===== src/rtl/led_cmd_pkg.sv =====
// Shared constants, FSM state type and hex helpers for the led_cmd_pwm command interpreter.
package led_cmd_pkg;

  localparam logic [7:0] CMD_TOGGLE = 8'h74;  // 't'
  localparam logic [7:0] CMD_PWM    = 8'h70;  // 'p'
  localparam logic [7:0] CMD_QUERY  = 8'h3F;  // '?'
  localparam logic [7:0] CMD_ALLOFF = 8'h7A;  // 'z'
  localparam logic [7:0] RSP_OK     = 8'h6B;  // 'k'
  localparam logic [7:0] RSP_ERR    = 8'h78;  // 'x'
  localparam logic [7:0] RSP_ONE    = 8'h31;  // '1'
  localparam logic [7:0] RSP_ZERO   = 8'h30;  // '0'
  localparam logic [7:0] CR         = 8'h0D;
  localparam logic [7:0] LF         = 8'h0A;

  typedef enum logic [2:0] {
    ST_IDLE   = 3'd0,
    ST_GET_CH = 3'd1,
    ST_GET_HI = 3'd2,
    ST_GET_LO = 3'd3,
    ST_EXEC   = 3'd4,
    ST_REPLY  = 3'd5
  } state_e;

  typedef struct packed {
    logic       valid;
    logic [3:0] nib;
  } hex_nib_t;

  function automatic hex_nib_t hex_to_nib(input logic [7:0] c);
    hex_nib_t r;
    r.valid = 1'b1;
    r.nib   = 4'h0;
    if (c >= 8'h30 && c <= 8'h39) begin
      r.nib = 4'(c - 8'h30);
    end else if (c >= 8'h61 && c <= 8'h66) begin
      r.nib = 4'(c - 8'h57);
    end else if (c >= 8'h41 && c <= 8'h46) begin
      r.nib = 4'(c - 8'h37);
    end else begin
      r.valid = 1'b0;
    end
    return r;
  endfunction

  function automatic logic [7:0] nib_to_hex(input logic [3:0] n);
    return (n < 4'd10) ? (8'h30 + {4'h0, n}) : (8'h37 + {4'h0, n});
  endfunction

endpackage


===== src/rtl/led_cmd_pwm_if.sv =====
// Byte-stream ready/valid pipes between the host UART path and led_cmd_pwm.
interface led_cmd_pwm_if;
  logic [7:0] in_data;
  logic       in_valid;
  logic       in_ready;
  logic [7:0] out_data;
  logic       out_valid;
  logic       out_ready;

  modport master (
    output in_data, in_valid, out_ready,
    input  in_ready, out_data, out_valid
  );

  modport slave (
    input  in_data, in_valid, out_ready,
    output in_ready, out_data, out_valid
  );
endinterface


===== src/rtl/led_cmd_pwm_gen.sv =====
// Shared prescaler, 8-bit PWM step counter and registered per-channel duty comparators.
module led_cmd_pwm_gen #(
  parameter int unsigned CHANNELS = 3,
  parameter int unsigned PWM_DIV  = 188
) (
  input  logic                    clk_48mhz,
  input  logic                    reset_n,
  input  logic [CHANNELS-1:0]     en,
  input  logic [8*CHANNELS-1:0]   duty_flat,
  output logic [CHANNELS-1:0]     led_pwm
);

  localparam int unsigned PW = (PWM_DIV > 1) ? $clog2(PWM_DIV) : 1;
  localparam logic [PW-1:0] PRESC_LAST = PW'(PWM_DIV - 1);

  logic [PW-1:0]       presc_q, presc_d;
  logic [7:0]          pwm_cnt_q, pwm_cnt_d;
  logic [CHANNELS-1:0] led_pwm_q, led_pwm_d;
  logic                presc_wrap_s;

  // next prescaler/step counter and comparator outputs
  always_comb begin
    presc_wrap_s = (presc_q == PRESC_LAST);
    presc_d      = presc_wrap_s ? {PW{1'b0}} : (presc_q + PW'(1));
    pwm_cnt_d    = presc_wrap_s ? (pwm_cnt_q + 8'd1) : pwm_cnt_q;
    led_pwm_d    = {CHANNELS{1'b0}};
    for (int i = 0; i < CHANNELS; i++) begin
      led_pwm_d[i] = en[i] && (pwm_cnt_q < duty_flat[i*8 +: 8]);
    end
  end

  // PWM state registers
  always_ff @(posedge clk_48mhz) begin
    if (!reset_n) begin
      presc_q   <= {PW{1'b0}};
      pwm_cnt_q <= 8'd0;
      led_pwm_q <= {CHANNELS{1'b0}};
    end else begin
      presc_q   <= presc_d;
      pwm_cnt_q <= pwm_cnt_d;
      led_pwm_q <= led_pwm_d;
    end
  end

  assign led_pwm = led_pwm_q;

endmodule


===== src/rtl/led_cmd_pwm.sv =====
// ASCII command interpreter driving CHANNELS PWM LEDs with duty/enable control and query replies.
// Optional LED_CMD_TIMEOUT_EN aborts a stalled partial command after TIMEOUT_CYCLES idle cycles.
module led_cmd_pwm
  import led_cmd_pkg::*;
#(
  parameter int unsigned CHANNELS       = 3,
  parameter int unsigned PWM_DIV        = 188,
  parameter logic [7:0]  RESET_DUTY     = 8'hFF,
  parameter int unsigned TIMEOUT_CYCLES = 48000000
) (
  input  logic                clk_48mhz,
  input  logic                reset_n,
  led_cmd_pwm_if.slave        bus,
  output logic [CHANNELS-1:0] led_pwm,
  output logic [CHANNELS-1:0] led_en
);

  state_e              state_q, state_d;
  logic [7:0]          cmd_q, cmd_d;
  logic [3:0]          ch_q, ch_d;
  logic [3:0]          hi_q, hi_d;
  logic [3:0]          lo_q, lo_d;
  logic                err_q, err_d;
  logic [CHANNELS-1:0] en_q, en_d;
  logic [7:0]          duty_q [CHANNELS];
  logic [7:0]          duty_d [CHANNELS];
  logic [7:0]          out_data_q, out_data_d;
  logic                out_valid_q, out_valid_d;
  logic                in_ready_q, in_ready_d;
  logic [7:0]          rsp1_q, rsp1_d;
  logic [7:0]          rsp2_q, rsp2_d;
  logic [1:0]          rsp_left_q, rsp_left_d;

  logic                in_acc_s, out_acc_s, timeout_s, ch_ok_s, sel_en_s;
  logic [7:0]          digit_s, sel_duty_s;
  logic [8*CHANNELS-1:0] duty_flat_s;
  hex_nib_t            nib_s;

  assign in_acc_s  = bus.in_valid & in_ready_q;
  assign out_acc_s = out_valid_q & bus.out_ready;
  assign nib_s     = hex_to_nib(bus.in_data);
  assign digit_s   = bus.in_data - 8'h30;
  assign ch_ok_s   = (bus.in_data >= 8'h30) && (bus.in_data <= 8'h39) && (digit_s < 8'(CHANNELS));

  // addressed-channel readback and flattened duty bus for the PWM generator
  always_comb begin
    sel_duty_s  = 8'h00;
    sel_en_s    = 1'b0;
    duty_flat_s = {(8*CHANNELS){1'b0}};
    for (int i = 0; i < CHANNELS; i++) begin
      sel_duty_s           = (ch_q == 4'(i)) ? duty_q[i] : sel_duty_s;
      sel_en_s             = (ch_q == 4'(i)) ? en_q[i]   : sel_en_s;
      duty_flat_s[i*8 +: 8] = duty_q[i];
    end
  end

  // command FSM next-state, register updates and reply sequencing
  always_comb begin
    state_d     = state_q;
    cmd_d       = cmd_q;
    ch_d        = ch_q;
    hi_d        = hi_q;
    lo_d        = lo_q;
    err_d       = err_q;
    en_d        = en_q;
    duty_d      = duty_q;
    out_data_d  = out_data_q;
    out_valid_d = out_valid_q;
    rsp1_d      = rsp1_q;
    rsp2_d      = rsp2_q;
    rsp_left_d  = rsp_left_q;
    case (state_q)
      ST_IDLE: begin
        if (in_acc_s) begin
          case (bus.in_data)
            CMD_TOGGLE, CMD_PWM, CMD_QUERY: begin
              cmd_d   = bus.in_data;
              err_d   = 1'b0;
              state_d = ST_GET_CH;
            end
            CMD_ALLOFF: begin
              cmd_d   = bus.in_data;
              err_d   = 1'b0;
              state_d = ST_EXEC;
            end
            CR, LF: begin
              state_d = ST_IDLE;
            end
            default: begin
              cmd_d   = bus.in_data;
              err_d   = 1'b1;
              state_d = ST_EXEC;
            end
          endcase
        end else begin
          state_d = ST_IDLE;
        end
      end
      ST_GET_CH: begin
        if (in_acc_s) begin
          if (ch_ok_s) begin
            ch_d    = digit_s[3:0];
            state_d = (cmd_q == CMD_PWM) ? ST_GET_HI : ST_EXEC;
          end else begin
            err_d   = 1'b1;
            state_d = ST_EXEC;
          end
        end else if (timeout_s) begin
          state_d = ST_IDLE;
        end else begin
          state_d = ST_GET_CH;
        end
      end
      ST_GET_HI: begin
        if (in_acc_s) begin
          hi_d    = nib_s.nib;
          err_d   = ~nib_s.valid;
          state_d = nib_s.valid ? ST_GET_LO : ST_EXEC;
        end else if (timeout_s) begin
          state_d = ST_IDLE;
        end else begin
          state_d = ST_GET_HI;
        end
      end
      ST_GET_LO: begin
        if (in_acc_s) begin
          lo_d    = nib_s.nib;
          err_d   = ~nib_s.valid;
          state_d = ST_EXEC;
        end else if (timeout_s) begin
          state_d = ST_IDLE;
        end else begin
          state_d = ST_GET_LO;
        end
      end
      ST_EXEC: begin
        out_valid_d = 1'b1;
        out_data_d  = RSP_OK;
        rsp_left_d  = 2'd0;
        state_d     = ST_REPLY;
        if (err_q) begin
          out_data_d = RSP_ERR;
        end else begin
          case (cmd_q)
            CMD_TOGGLE: begin
              for (int i = 0; i < CHANNELS; i++) begin
                en_d[i] = (ch_q == 4'(i)) ? ~en_q[i] : en_q[i];
              end
            end
            CMD_PWM: begin
              for (int i = 0; i < CHANNELS; i++) begin
                duty_d[i] = (ch_q == 4'(i)) ? {hi_q, lo_q} : duty_q[i];
              end
            end
            CMD_QUERY: begin
              out_data_d = nib_to_hex(sel_duty_s[7:4]);
              rsp1_d     = nib_to_hex(sel_duty_s[3:0]);
              rsp2_d     = sel_en_s ? RSP_ONE : RSP_ZERO;
              rsp_left_d = 2'd2;
            end
            CMD_ALLOFF: begin
              en_d = {CHANNELS{1'b0}};
            end
            default: begin
              out_data_d = RSP_ERR;
            end
          endcase
        end
      end
      ST_REPLY: begin
        if (out_acc_s) begin
          if (rsp_left_q == 2'd0) begin
            out_valid_d = 1'b0;
            state_d     = ST_IDLE;
          end else begin
            out_data_d = rsp1_q;
            rsp1_d     = rsp2_q;
            rsp_left_d = rsp_left_q - 2'd1;
          end
        end else begin
          state_d = ST_REPLY;
        end
      end
      default: begin
        out_valid_d = 1'b0;
        state_d     = ST_IDLE;
      end
    endcase
    in_ready_d = (state_d == ST_IDLE) || (state_d == ST_GET_CH) ||
                 (state_d == ST_GET_HI) || (state_d == ST_GET_LO);
  end

  // interpreter state registers
  always_ff @(posedge clk_48mhz) begin
    if (!reset_n) begin
      state_q     <= ST_IDLE;
      cmd_q       <= 8'h00;
      ch_q        <= 4'h0;
      hi_q        <= 4'h0;
      lo_q        <= 4'h0;
      err_q       <= 1'b0;
      en_q        <= {CHANNELS{1'b1}};
      for (int i = 0; i < CHANNELS; i++) begin
        duty_q[i] <= RESET_DUTY;
      end
      out_data_q  <= 8'h00;
      out_valid_q <= 1'b0;
      in_ready_q  <= 1'b0;
      rsp1_q      <= 8'h00;
      rsp2_q      <= 8'h00;
      rsp_left_q  <= 2'd0;
    end else begin
      state_q     <= state_d;
      cmd_q       <= cmd_d;
      ch_q        <= ch_d;
      hi_q        <= hi_d;
      lo_q        <= lo_d;
      err_q       <= err_d;
      en_q        <= en_d;
      duty_q      <= duty_d;
      out_data_q  <= out_data_d;
      out_valid_q <= out_valid_d;
      in_ready_q  <= in_ready_d;
      rsp1_q      <= rsp1_d;
      rsp2_q      <= rsp2_d;
      rsp_left_q  <= rsp_left_d;
    end
  end

`ifdef LED_CMD_TIMEOUT_EN
  logic [31:0] to_cnt_q, to_cnt_d;
  logic        in_get_s;

  assign in_get_s  = (state_q == ST_GET_CH) || (state_q == ST_GET_HI) || (state_q == ST_GET_LO);
  assign timeout_s = in_get_s && (to_cnt_q == 32'(TIMEOUT_CYCLES - 1));

  // idle counter for partial commands, cleared by any accepted byte
  always_comb begin
    to_cnt_d = 32'd0;
    if (in_acc_s) begin
      to_cnt_d = 32'd0;
    end else if (in_get_s) begin
      to_cnt_d = to_cnt_q + 32'd1;
    end else begin
      to_cnt_d = 32'd0;
    end
  end

  // timeout counter register
  always_ff @(posedge clk_48mhz) begin
    if (!reset_n) begin
      to_cnt_q <= 32'd0;
    end else begin
      to_cnt_q <= to_cnt_d;
    end
  end
`else
  assign timeout_s = (TIMEOUT_CYCLES == 32'd0) && 1'b0;
`endif

  led_cmd_pwm_gen #(
    .CHANNELS (CHANNELS),
    .PWM_DIV  (PWM_DIV)
  ) u_gen (
    .clk_48mhz (clk_48mhz),
    .reset_n   (reset_n),
    .en        (en_q),
    .duty_flat (duty_flat_s),
    .led_pwm   (led_pwm)
  );

  assign bus.in_ready  = in_ready_q;
  assign bus.out_data  = out_data_q;
  assign bus.out_valid = out_valid_q;
  assign led_en        = en_q;

endmodule

===== src/flat_wrapper.sv =====
// flat-port wrapper written by rule: the top's interface ports become plain ports
module led_cmd_pwm_flat import led_cmd_pkg::*;
#(
  parameter int unsigned CHANNELS       = 3,
  parameter int unsigned PWM_DIV        = 188,
  parameter logic [7:0]  RESET_DUTY     = 8'hFF,
  parameter int unsigned TIMEOUT_CYCLES = 48000000
)
  (clk_48mhz, reset_n, led_pwm, led_en, bus_in_data, bus_in_valid, bus_out_ready, bus_in_ready, bus_out_data, bus_out_valid);
  led_cmd_pwm_if bus_i ();
  input  logic clk_48mhz;
  input  logic reset_n;
  output logic [CHANNELS-1:0] led_pwm;
  output logic [CHANNELS-1:0] led_en;
  input wire logic [$bits(bus_i.in_data)-1:0] bus_in_data;
  input wire logic [$bits(bus_i.in_valid)-1:0] bus_in_valid;
  input wire logic [$bits(bus_i.out_ready)-1:0] bus_out_ready;
  output wire logic [$bits(bus_i.in_ready)-1:0] bus_in_ready;
  output wire logic [$bits(bus_i.out_data)-1:0] bus_out_data;
  output wire logic [$bits(bus_i.out_valid)-1:0] bus_out_valid;
  assign bus_i.in_data = bus_in_data;
  assign bus_i.in_valid = bus_in_valid;
  assign bus_i.out_ready = bus_out_ready;
  assign bus_in_ready = bus_i.in_ready;
  assign bus_out_data = bus_i.out_data;
  assign bus_out_valid = bus_i.out_valid;
  led_cmd_pwm #(.CHANNELS(CHANNELS), .PWM_DIV(PWM_DIV), .RESET_DUTY(RESET_DUTY), .TIMEOUT_CYCLES(TIMEOUT_CYCLES)) u_core (.clk_48mhz(clk_48mhz), .reset_n(reset_n), .bus(bus_i), .led_pwm(led_pwm), .led_en(led_en));
endmodule

===== config.mk =====
export PLATFORM = ihp-sg13g2
export DESIGN_NAME = led_cmd_pwm_flat
export DESIGN_NICKNAME = d
export VERILOG_FILES = /design/src/rtl/led_cmd_pkg.sv /design/src/rtl/led_cmd_pwm_if.sv /design/src/rtl/led_cmd_pwm_gen.sv /design/src/rtl/led_cmd_pwm.sv /design/src/flat_wrapper.sv
export SDC_FILE = /design/constraint.sdc
export NUM_CORES = 1
export LEC_CHECK = 0
export BUFFER_PORTS_ARGS = -buffer_cell sg13g2_buf_2
export CORE_MARGIN = 20
export CORE_UTILIZATION = 30
export CTS_CLUSTER_SIZE = 7
export DETAILED_ROUTE_END_ITERATION = 8
export SYNTH_ARGS = -nofsm -noshare
export SYNTH_HDL_FRONTEND = slang
export SYNTH_SLANG_ARGS = --single-unit

===== constraint.sdc =====
create_clock -name clk_48mhz -period 1.3 [get_ports clk_48mhz]
set_input_delay 0.195 -clock clk_48mhz [delete_from_list [all_inputs] [get_ports clk_48mhz]]
set_output_delay 0.195 -clock clk_48mhz [all_outputs]
set_load 0.03 [all_outputs]

==> out/qor.yml, run 1 <==
status: "finished, violations left"
violations: "max-fanout violations"
hpwl_mm: 14.5
yosysSeqAreaShare_pct: 44.8
firstDrtPassIters: 4
worst_path_max_delay_cell: "a22oi_1"
dieWidth_um: 220
synth_cells: 651
cts_hold_buf: 0
routed-wl-metal4_um: 313
path_class: "reg -> reg"
synth_warnings: 1
place_area_sq_um: 10900
end_kind: "register"
r2r_slack_ns: 0.04
ant_nets: 0
antenna_found_initial: 0
cts_buffers: 17
finalCriticalPeriod_ns: 1.26
drt_iter0_drc: 175
fmax_ghz: 0.792
hold_path_class: "in -> reg"
crit_top_cell: "o21ai_1"
syn_area_per_cell_sq_um: 14.9
cts_buffer_depth: 2
hold_violations: 0
crit_fanout: 8
path_cells: "buf_8, mux2_1, a22oi_1, nor2b_2, o21ai_1, o21ai_1, and2_1"
diodes: 0
htreeDepth: 4
place.port_buffers: 26
root_buffer: "buf_8"
grt_use_total_pct: 5.15
crit_family: "compound AO/OA/AOI/OAI gates"
tritoncts: "done"
layout-drive-gt1-share_pct: 10.7
place.gp.congestion: 0.485
cap_viol_max_count: 0
arrival_ns: 1.44
wirelength_metal2_mm: 9.47
final_area_sq_um: 11900
finalSetupViolations: 0
cts_sinks: 89
dieArea_sq_um: 48400
path_buf_inv: 1
drc: 0
fin_nets: 847
synth_area_sq_um: 9730
viasPerCell: 5.51
grt_max_degree: 17
insertion_delay_ns: 0.30
n_fill_cell: 2039
cts.clk_slew.worst_paths_ns: 0.03
start_util_pct: 31.2
wl_per_cell_um: 21.7
nWellTaps: 0
die_h_um: 220
fin_cells: 840
grt_pass1_wl_mm: 28.9
grt_pass1_vias: 4754
crit_path_max_incr_delay_ns: 0.24
rsz0062_at_grt: "true"
core_area_sq_um: 31200
rows: 46
drv_fanout: 1
synth-main-ff-cell: "dfrbpq_1"
critPathRequiredTime_ns: 1.48
crit_start: "u_core.ch_q[1]"
p_leak_uw: 1.26
critPathLaunchType: "register"
relSlewSlack_pct: 88.0
synth_cell_types: 35
slew_violations: 0
fin_skew_ns: 0.00973
io_pins: 28
period_share_pct: 97.2
ir_drop_mv: 10.8
min_from: "reset_n"
grt-ovfl-total: 0
dr_wl_metal3_mm: 8.44
p_per_area_nw_per_um2: 575
drt_wl_total_mm: 18.2
vias: 4631
rr_startpoint: "u_core.ch_q[1]"
areaGrowthSynthToFinish_pct: 21.9
ys_ff_latch: 89
worst_slew_pin_slew_ns: 0.300
dp.cells: 809
==> synthesized netlist by cell type (all sizes together) (2+ instances only) <==
master	number	area, sq um
nand2	93	686
dfrbpq	89	4360
nor2	59	432
buf	47	501
o21ai	42	381
nand3	38	345
a21oi	37	336
and2	28	254
nand2b	28	254
nor3	24	232
inv	23	125
mux2	22	399
nor2b	22	200
a22oi	15	163
or2	15	136
a221oi	12	174
xnor2	11	160
nand4	8	87.1
nand3b	7	88.9
xor2	7	102
and3	6	76.2
nor4	6	87.1
a21o	4	50.8
or3	3	38.1
and4	2	29.0
==> flip-flops by register name, indices dropped and copies added, names as in the netlist <==
name / flops
u_core.u_gen.presc_q: 8
u_core.rsp1_q: 6
u_core.cmd_q: 8
u_core.bus.out_data: 7
u_core.state_q: 3
u_core.lo_q: 4
u_core.hi_q: 4
u_core.u_gen.pwm_cnt_q: 8
u_core.rsp_left_q: 2
u_core.duty_flat_s: 24
u_core.err_q: 1
u_core.bus.out_valid: 1
u_core.ch_q: 4
u_core.led_en: 3
u_core.rsp2_q: 2
u_core.u_gen.led_pwm: 3
u_core.bus.in_ready: 1
==> cell type report <==
type / instances / area, sq um / area share [%]
Tie cell: 90 / 653 / 5.51
Timing Repair Buffer: 124 / 1130 / 9.51
Clock inverter: 7 / 38.1 / 0.321
Clock buffer: 17 / 749 / 6.32
Multi-Input combinational cell: 490 / 4790 / 40.4
Inverter: 23 / 127 / 1.07
Sequential cell: 89 / 4370 / 36.8
==> cell usage in the layout, fill, tap and decap left out, drive strengths merged, types with 28 or more instances in the layout <==
cell type  count
inv           30
a21oi         37
buf          141
nand3         38
dfrbpq        89
and2          28
nor2          59
o21ai         42
nand2b        28
tiehi         89
nand2         93
==> report_power, final <==
group | internal, uW | switching [uW] | total [uW]
logic | 155 | 249 | 405
clock network | 1860 | 849 | 2710
registers | 3670 | 32.5 | 3700
total | 5680 | 1130 | 6810
==> path summary, 6_finish.rpt <==
| kind | to | cells past startpoint |
|---|---|---|
| max | u_core.rsp1_q[3] | 7 |
| min | u_core.duty_flat_s[7] | 2 |
| max reg2reg | u_core.rsp1_q[3] | 7 |
| min reg2reg | u_core.bus.out_data[4] | 2 |
==> kinds of logic (layout without fill, tap and decap cells) <==
family                    count (synthesis)  after routing  share of synthesized area (%)
and+or+nand+nor                         340            340                           30.4
AOI/OAI and AO/OA                       110            110                           11.4
DFF                                      89             89                           44.8
buffers and inverters                    70            171                           6.44
muxes                                    22             22                           4.10
xor gates and xnor gates                 18             18                           2.69
other                                     2             90                          0.149
==> layer usage <==
| metal | GRT usage (%) | part of all wire, % |
|---|---|---|
| Metal2 | 12.0 | 52 |
| Metal3 | 8.92 | 46 |
| Metal4 | 0 | 1.7 |
| Metal5 | 0 | 0 |
==> what timing repair did <==
action / CTS / global route
hold endpoints to repair: 0 / 0
resized for setup: 0 / 21
setup buffers: 0 / 7
setup endpoints to repair: 0 / 44
==> per-stage QoR <==
stage | setup TNS (ns) | worst slack [ns] | total power (uW) | hold slack, ns | utilization [%]
final | 0 | 0.0367 | 6810 | 0.116 | 38.0
after global routing | -0.0662 | -0.0195 | 7040 | 0.108 | 38.0
after CTS | 0 | 0.00280 | 6880 | 0.105 | 37.5
after detailed placement | -0.00522 | -0.00522 | 4130 | 0.294 | 34.9
after global placement | -0.0189 | -0.0189 | 4130 | 0.286 | 34.9
after floorplan | 0 | 0.0431 | 4000 | 0.274 | -
Note: power is estimated with default switching activity, not from simulation.
==> run 2, diff against run 1 <==
SYNTH_HIERARCHICAL = 1   (was default)
==> out/qor.yml, run 2 <==
dr_wl_metal3_mm: 8.98  # +6.4%
r2r_slack_ns: 0.05  # about the same
yosys.area.top_type: "dfrbpq_1"
ys_ff_latch: 89  # unchanged
syn_area_per_cell_sq_um: 14.7  # -1.9%
status: "finished, violations left"
crit_start: "u_core/cmd_q[5]"
slew_violations: 0  # unchanged
cts_sinks: 89  # unchanged
grt-ovfl-total: 0  # unchanged
p_per_area_nw_per_um2: 569  # -0.99%
start_util_pct: 30.8  # -0.39 points
rows: 47  # +2.2%
crit_family: "simple AND/OR/NAND/NOR gates"
nWellTaps: 0  # unchanged
finalSetupViolations: 0  # unchanged
hpwl_mm: 14.9  # +3.0%
vias: 4878  # +5.3%
hold_path_class: "in -> reg"
drt_iter0_drc: 203  # +16%
cts_hold_buf: 0  # unchanged
largest_reg_flops: 24  # unchanged
finalCriticalPeriod_ns: 1.25  # -0.0107 ns
root_buffer: "buf_8"
ant_nets: 0  # unchanged
place.gp.congestion: 0.474  # -2.4%
path_buf_inv: 3  # +2
crit_top_cell: "buf_2"
path_cells: "nand3b_1, buf_4, nor4_2, buf_2, buf_2, nand2_2, a221oi_1, and3_1"
synth_area_sq_um: 9890  # +1.7%
timing.critical_path.to: "u_core/bus.in_ready"
arrival_ns: 1.43  # about the same
fin_nets: 868  # +2.5%
hold_depth: 3  # +1
io_pins: 28  # unchanged
ir_drop_mv: 6.16  # -43%
synth_cells: 675  # +3.7%
diodes: 0  # unchanged
cts_buffer_depth: 2  # unchanged
grt_pass1_vias: 4961  # +4.4%
place_ws_ns: -0.0124  # -0.00721 ns
synth_common_cells: "nand2_1 (97), dfrbpq_1 (89), nor2_1 (54)"
synth_cell_types: 39  # +11%
synth_warnings: 5  # +4
die_h_um: 222  # +0.69%
critPathLaunchType: "register"
wl_per_cell_um: 22.0  # +1.3%
htreeDepth: 4  # unchanged
drc: 0  # unchanged
synth_top_area_share_pct: 44.1  # -0.75 points
antenna_found_initial: 0  # unchanged
dieArea_sq_um: 49100  # +1.4%
final_common_cell: "tiehi"
fin_total_pwr_uw: 6820  # +0.17%
cts.clk_slew.worst_paths_ns: 0.03  # about the same
dieWidth_um: 222  # +0.69%
end_kind: "register"
rsz0062_at_grt: "true"
worst_path_max_delay_cell: "dfrbpq_1"
grt_pass1_wl_mm: 30.1  # +4.0%
crit_path_max_incr_delay_ns: 0.18  # -0.06 ns
drv_fanout: 1  # unchanged
hold_violations: 0  # unchanged
worst_slew_pin_slew_ns: 0.289  # -0.0110 ns
relSlewSlack_pct: 88.5  # +0.44 points
cp_num_cells: 8  # +1
firstDrtPassIters: 4  # unchanged
finish.utilization_pct: 37.3  # -0.67 points
period_share_pct: 96.4  # -0.82 points
r2r_end: "u_core/bus.in_ready"
synth_area_leaders: "dfrbpq_1 (44%), nand2_1 (7.1%), o21ai_1 (4.8%)"
place.port_buffers: 26  # unchanged
grt_use_total_pct: 5.30  # +0.14 points
layout-drive-gt1-share_pct: 10.9  # +0.20 points
fin_skew_ns: 0.00775  # -0.00198 ns
routed-wl-metal4_um: 360  # +15%
wirelength_metal2_mm: 9.57  # +1.1%
critPathRequiredTime_ns: 1.48  # about the same
drt_wl_total_mm: 18.9  # +3.8%
reg2regPathDepth: 8  # +1
cap_viol_max_count: 0  # unchanged
path_class: "reg -> reg"
tritoncts: "done"
viasPerCell: 5.67  # +2.8%
grt_max_degree: 17  # unchanged
violations: "max-fanout violations"
yosysSeqAreaShare_pct: 44.1  # -0.75 points
yosysMostFrequentCell: "nand2_1"
setup_slack_ns: 0.0474  # +0.0107 ns
rr_startpoint: "u_core/cmd_q[5]"
insertion_delay_ns: 0.30  # about the same
crit_fanout: 4  # -4
areaGrowthSynthToFinish_pct: 21.2
final_cell_mix: "tiehi (89), dfrbpq_1 (88), nand2_1 (83)"
p_leak_uw: 1.31  # +3.8%
hold_slack_ns: 0.102  # -0.0146 ns
cts_buffers: 17  # unchanged
synth-main-ff-cell: "dfrbpq_1"
core_area_sq_um: 32100  # +3.0%
fmax_ghz: 0.798  # +0.85%
[run 2: timing repair]
| item | 4_1_cts | 5_1_grt |
|---|---|---|
| setup buffers | 2 | 7 |
| setup endpoints to repair | 10 | 38 |
| hold endpoints to repair | 0 | 0 |
| pin swaps | 1 | 21 |
| gates resized for setup | 1 | 22 |
[run 2: routing by layer]
metal | global-route usage [%] | vias up | part of all wire [%]
Metal4 | 0 | 0 | 1.9
Metal3 | 9.30 | 64 | 48
Metal2 | 12.2 | 2138 | 51
Metal5 | 0 | - | 0
Metal1 | - | 2676 | -
[run 2: how the worst min path moves through the flow]
stage,to,start,slack [ns]
2_1_floorplan,u_core/u_gen/presc_q[0],u_core/u_gen/presc_q[0],0.25
3_3_place_gp,u_core/u_gen/presc_q[0],u_core/u_gen/presc_q[0],0.27
3_5_place_dp,u_core/u_gen/presc_q[0],u_core/u_gen/presc_q[0],0.28
4_1_cts,u_core/cmd_q[5],bus_in_data[5],0.09
5_1_grt,u_core/cmd_q[5],bus_in_data[5],0.09
6_report,u_core/cmd_q[5],bus_in_data[5],0.10
[run 2: stage by stage]
| step | cells | TNS [ns] | cell area, sq um |
|---|---|---|---|
| after global routing | 861 | -1.33 | 12000 |
| after floorplan | 762 | 0 | 10500 |
| final | 861 | 0 | 12000 |
| after detailed placement | 828 | -0.0366 | 11000 |
| after CTS | 854 | 0 | 11800 |
| after global placement | 828 | 0 | 11000 |
[run 2: kinds of logic after synthesis]
| logic type | count (synthesis) | synth area share, % |
|---|---|---|
| mux | 15 | 2.75 |
| other cells | 3 | 0.220 |
| simple gates | 347 | 31.1 |
| flops | 89 | 44.1 |
| buf+inv | 67 | 5.58 |
| compound gates | 137 | 13.7 |
| xor+xnor | 17 | 2.50 |
[run 2: final cells by class]
cell class,count,area [sq um]
clock buffer,17,749
clock inverter,7,38.1
fill,2101,20200
inverter,22,125
multi-input combinational,516,5020
sequential,89,4360
tie,90,653
timing repair buffer,120,1050
[run 2: worst register-to-register path: stages, from the launching register on]
cell	delay [ns]
dfrbpq_1	0.18
nand3b_1	0.10
buf_4	0.11
nor4_2	0.13
buf_2	0.13
buf_2	0.09
nand2_2	0.05
a221oi_1	0.18
and3_1	0.17
[run 2: report_power, final]
part           total, uW  switching, uW  internal [uW]
Clock               2730            867           1860
Sequential          3690           31.0           3660
Combinational        405            258            147
==> run 3, diff against run 2 <==
SETUP_SLACK_MARGIN = 0.5   (was default)
==> out/qor.yml, run 3 (synthesized netlist as in run 2, its figures left out) <==
grt_util_metal3_pct: 9.42  # +0.13 points
largest_reg_flops: 24  # unchanged
insertion_delay_ns: 0.30  # about the same
path_class: "reg -> reg"
wl_per_cell_um: 22.9  # +4.3%
finish.utilization_pct: 42.6  # +5.3 points
rr_startpoint: "u_core/ch_q[0]"
violations: "max-fanout violations"
rsz0062_at_grt: "true"
hold_path_class: "in -> reg"
viasPerCell: 5.59  # -1.4%
relSlewSlack_pct: 90.6  # +2.1 points
crit_start: "u_core/ch_q[0]"
finalCriticalPeriod_ns: 1.27  # +0.0187 ns
die_h_um: 222  # unchanged
end_kind: "register"
crit_fanout: 4  # unchanged
p_per_area_nw_per_um2: 516  # -9.3%
fin_nets: 934  # +7.6%
worst_slew_pin_slew_ns: 0.236  # -0.0538 ns
hold_violations: 0  # unchanged
grt_max_degree: 17  # unchanged
dieWidth_um: 222  # unchanged
p_leak_uw: 1.23  # -5.7%
drt_iter0_drc: 264  # +30%
root_buffer: "buf_8"
ant_nets: 0  # unchanged
final_cell_mix: "buf_1 (110), tiehi (89), dfrbpq_1 (58)"
hpwl_mm: 15.1  # +1.1%
cts_hold_buf: 0  # unchanged
place.port_buffers: 26  # unchanged
rows: 47  # unchanged
diodes: 0  # unchanged
htreeDepth: 4  # unchanged
critPathRequiredTime_ns: 1.48  # about the same
r2r_slack_ns: 0.03  # -0.02 ns
cts_sinks: 89  # unchanged
cts_buffers: 17  # unchanged
layout-drive-gt1-share_pct: 28.0  # +17 points
vias: 5212  # +6.8%
drt_wl_total_mm: 21.4  # +13%
place.gp.congestion: 0.478  # +0.84%
fin_total_pwr_uw: 7070  # +3.6%
grt_pass1_wl_mm: 32.5  # +8.1%
start_util_pct: 30.8  # unchanged
period_share_pct: 97.8  # +1.4 points
fin_skew_ns: 0.00492  # -0.00282 ns
grt_pass1_vias: 5195  # +4.7%
r2r_end: "u_core/bus.out_data[0]"
drc: 0  # unchanged
fin_tns_setup_ns: 0  # unchanged
grt-ovfl-total: 0  # unchanged
top_usage_layer: "Metal2"
slew_violations: 0  # unchanged
dieArea_sq_um: 49100  # unchanged
finalSetupViolations: 0  # unchanged
core_area_sq_um: 32100  # unchanged
grt_use_metal2_pct: 14.0  # +1.8 points
cts_buffer_depth: 2  # unchanged
nWellTaps: 0  # unchanged
arrival_ns: 1.45  # +0.02 ns
areaGrowthSynthToFinish_pct: 38.5
firstDrtPassIters: 4  # unchanged
cap_viol_max_count: 0  # unchanged
ir_drop_mv: 16.0  # +160%
timing.critical_path.to: "u_core/bus.out_data[0]"
status: "finished, violations left"
critPathLaunchType: "register"
io_pins: 28  # unchanged
antenna_found_initial: 0  # unchanged
final_common_cell: "buf_1"
grt_util_metal4_pct: 0  # unchanged
cts.clk_slew.worst_paths_ns: 0.03  # about the same
reg2regPathDepth: 8  # unchanged
drv_fanout: 1  # unchanged
fmax_ghz: 0.787  # -1.5%
grt_use_total_pct: 5.73  # +0.44 points
tritoncts: "done"
[run 3: worst max-delay path, stage by stage (launching register included)]
cell	delay, ns
dfrbpq_2	0.19
nor2b_2	0.14
buf_2	0.11
a22oi_1	0.10
a221oi_1	0.16
buf_2	0.13
xor2_1	0.08
a221oi_1	0.19
nor2_1	0.06
[run 3: cell type report]
class / instances / area (sq um)
clock buffers: 23 / 793
clock inverters: 7 / 38.1
fillers: 2031 / 18500
inverters: 22 / 132
multi-input cells: 516 / 5500
flip-flops and latches: 89 / 4420
tie cells: 90 / 653
repair buffers: 186 / 2160
[run 3: routing by layer]
metal   routed length [um]  part of all wire [%]  up-vias
Metal4                 625                   2.9        0
Metal2               11600                    54     2284
Metal5                   0                     0        -
Metal3                9200                    43      113
Metal1                   -                     -     2815
[run 3: where the power goes]
group | internal [uW] | switching, uW | total [uW]
clock | 1910 | 909 | 2820
combinational | 244 | 294 | 537
sequential | 3680 | 39.3 | 3720
[run 3: how the worst min path moves through the flow]
stage / start / end / depth (start not counted)
2_1_floorplan: u_core/u_gen/presc_q[0] / u_core/u_gen/presc_q[0] / 1
3_5_place_dp: u_core/u_gen/presc_q[0] / u_core/u_gen/presc_q[0] / 1
6_report: bus_in_data[5] / u_core/cmd_q[5] / 3
3_3_place_gp: u_core/u_gen/presc_q[0] / u_core/u_gen/presc_q[0] / 1
5_1_grt: bus_in_data[5] / u_core/cmd_q[5] / 3
4_1_cts: bus_in_data[5] / u_core/cmd_q[5] / 3
[run 3: repair_timing]
action / in CTS / in global routing
setup buffers: 62 / 24
pin swaps: 55 / 52
resized for setup: 106 / 76
endpoints found under the setup margin: 100 / 102
hold endpoints to repair: 0 / 0
[run 3: stage by stage]
step                      setup slack, ns  std cells  hold slack (ns)  area (sq um)
final                              0.0286        933            0.107         13700
after global routing              -0.0382        933           0.0828         13700
after floorplan                    0.0887        762            0.253         11100
after global placement             0.0313        817            0.272         11200
after CTS                          0.0783        909           0.0867         13100
after detailed placement          0.00112        817            0.275         11200
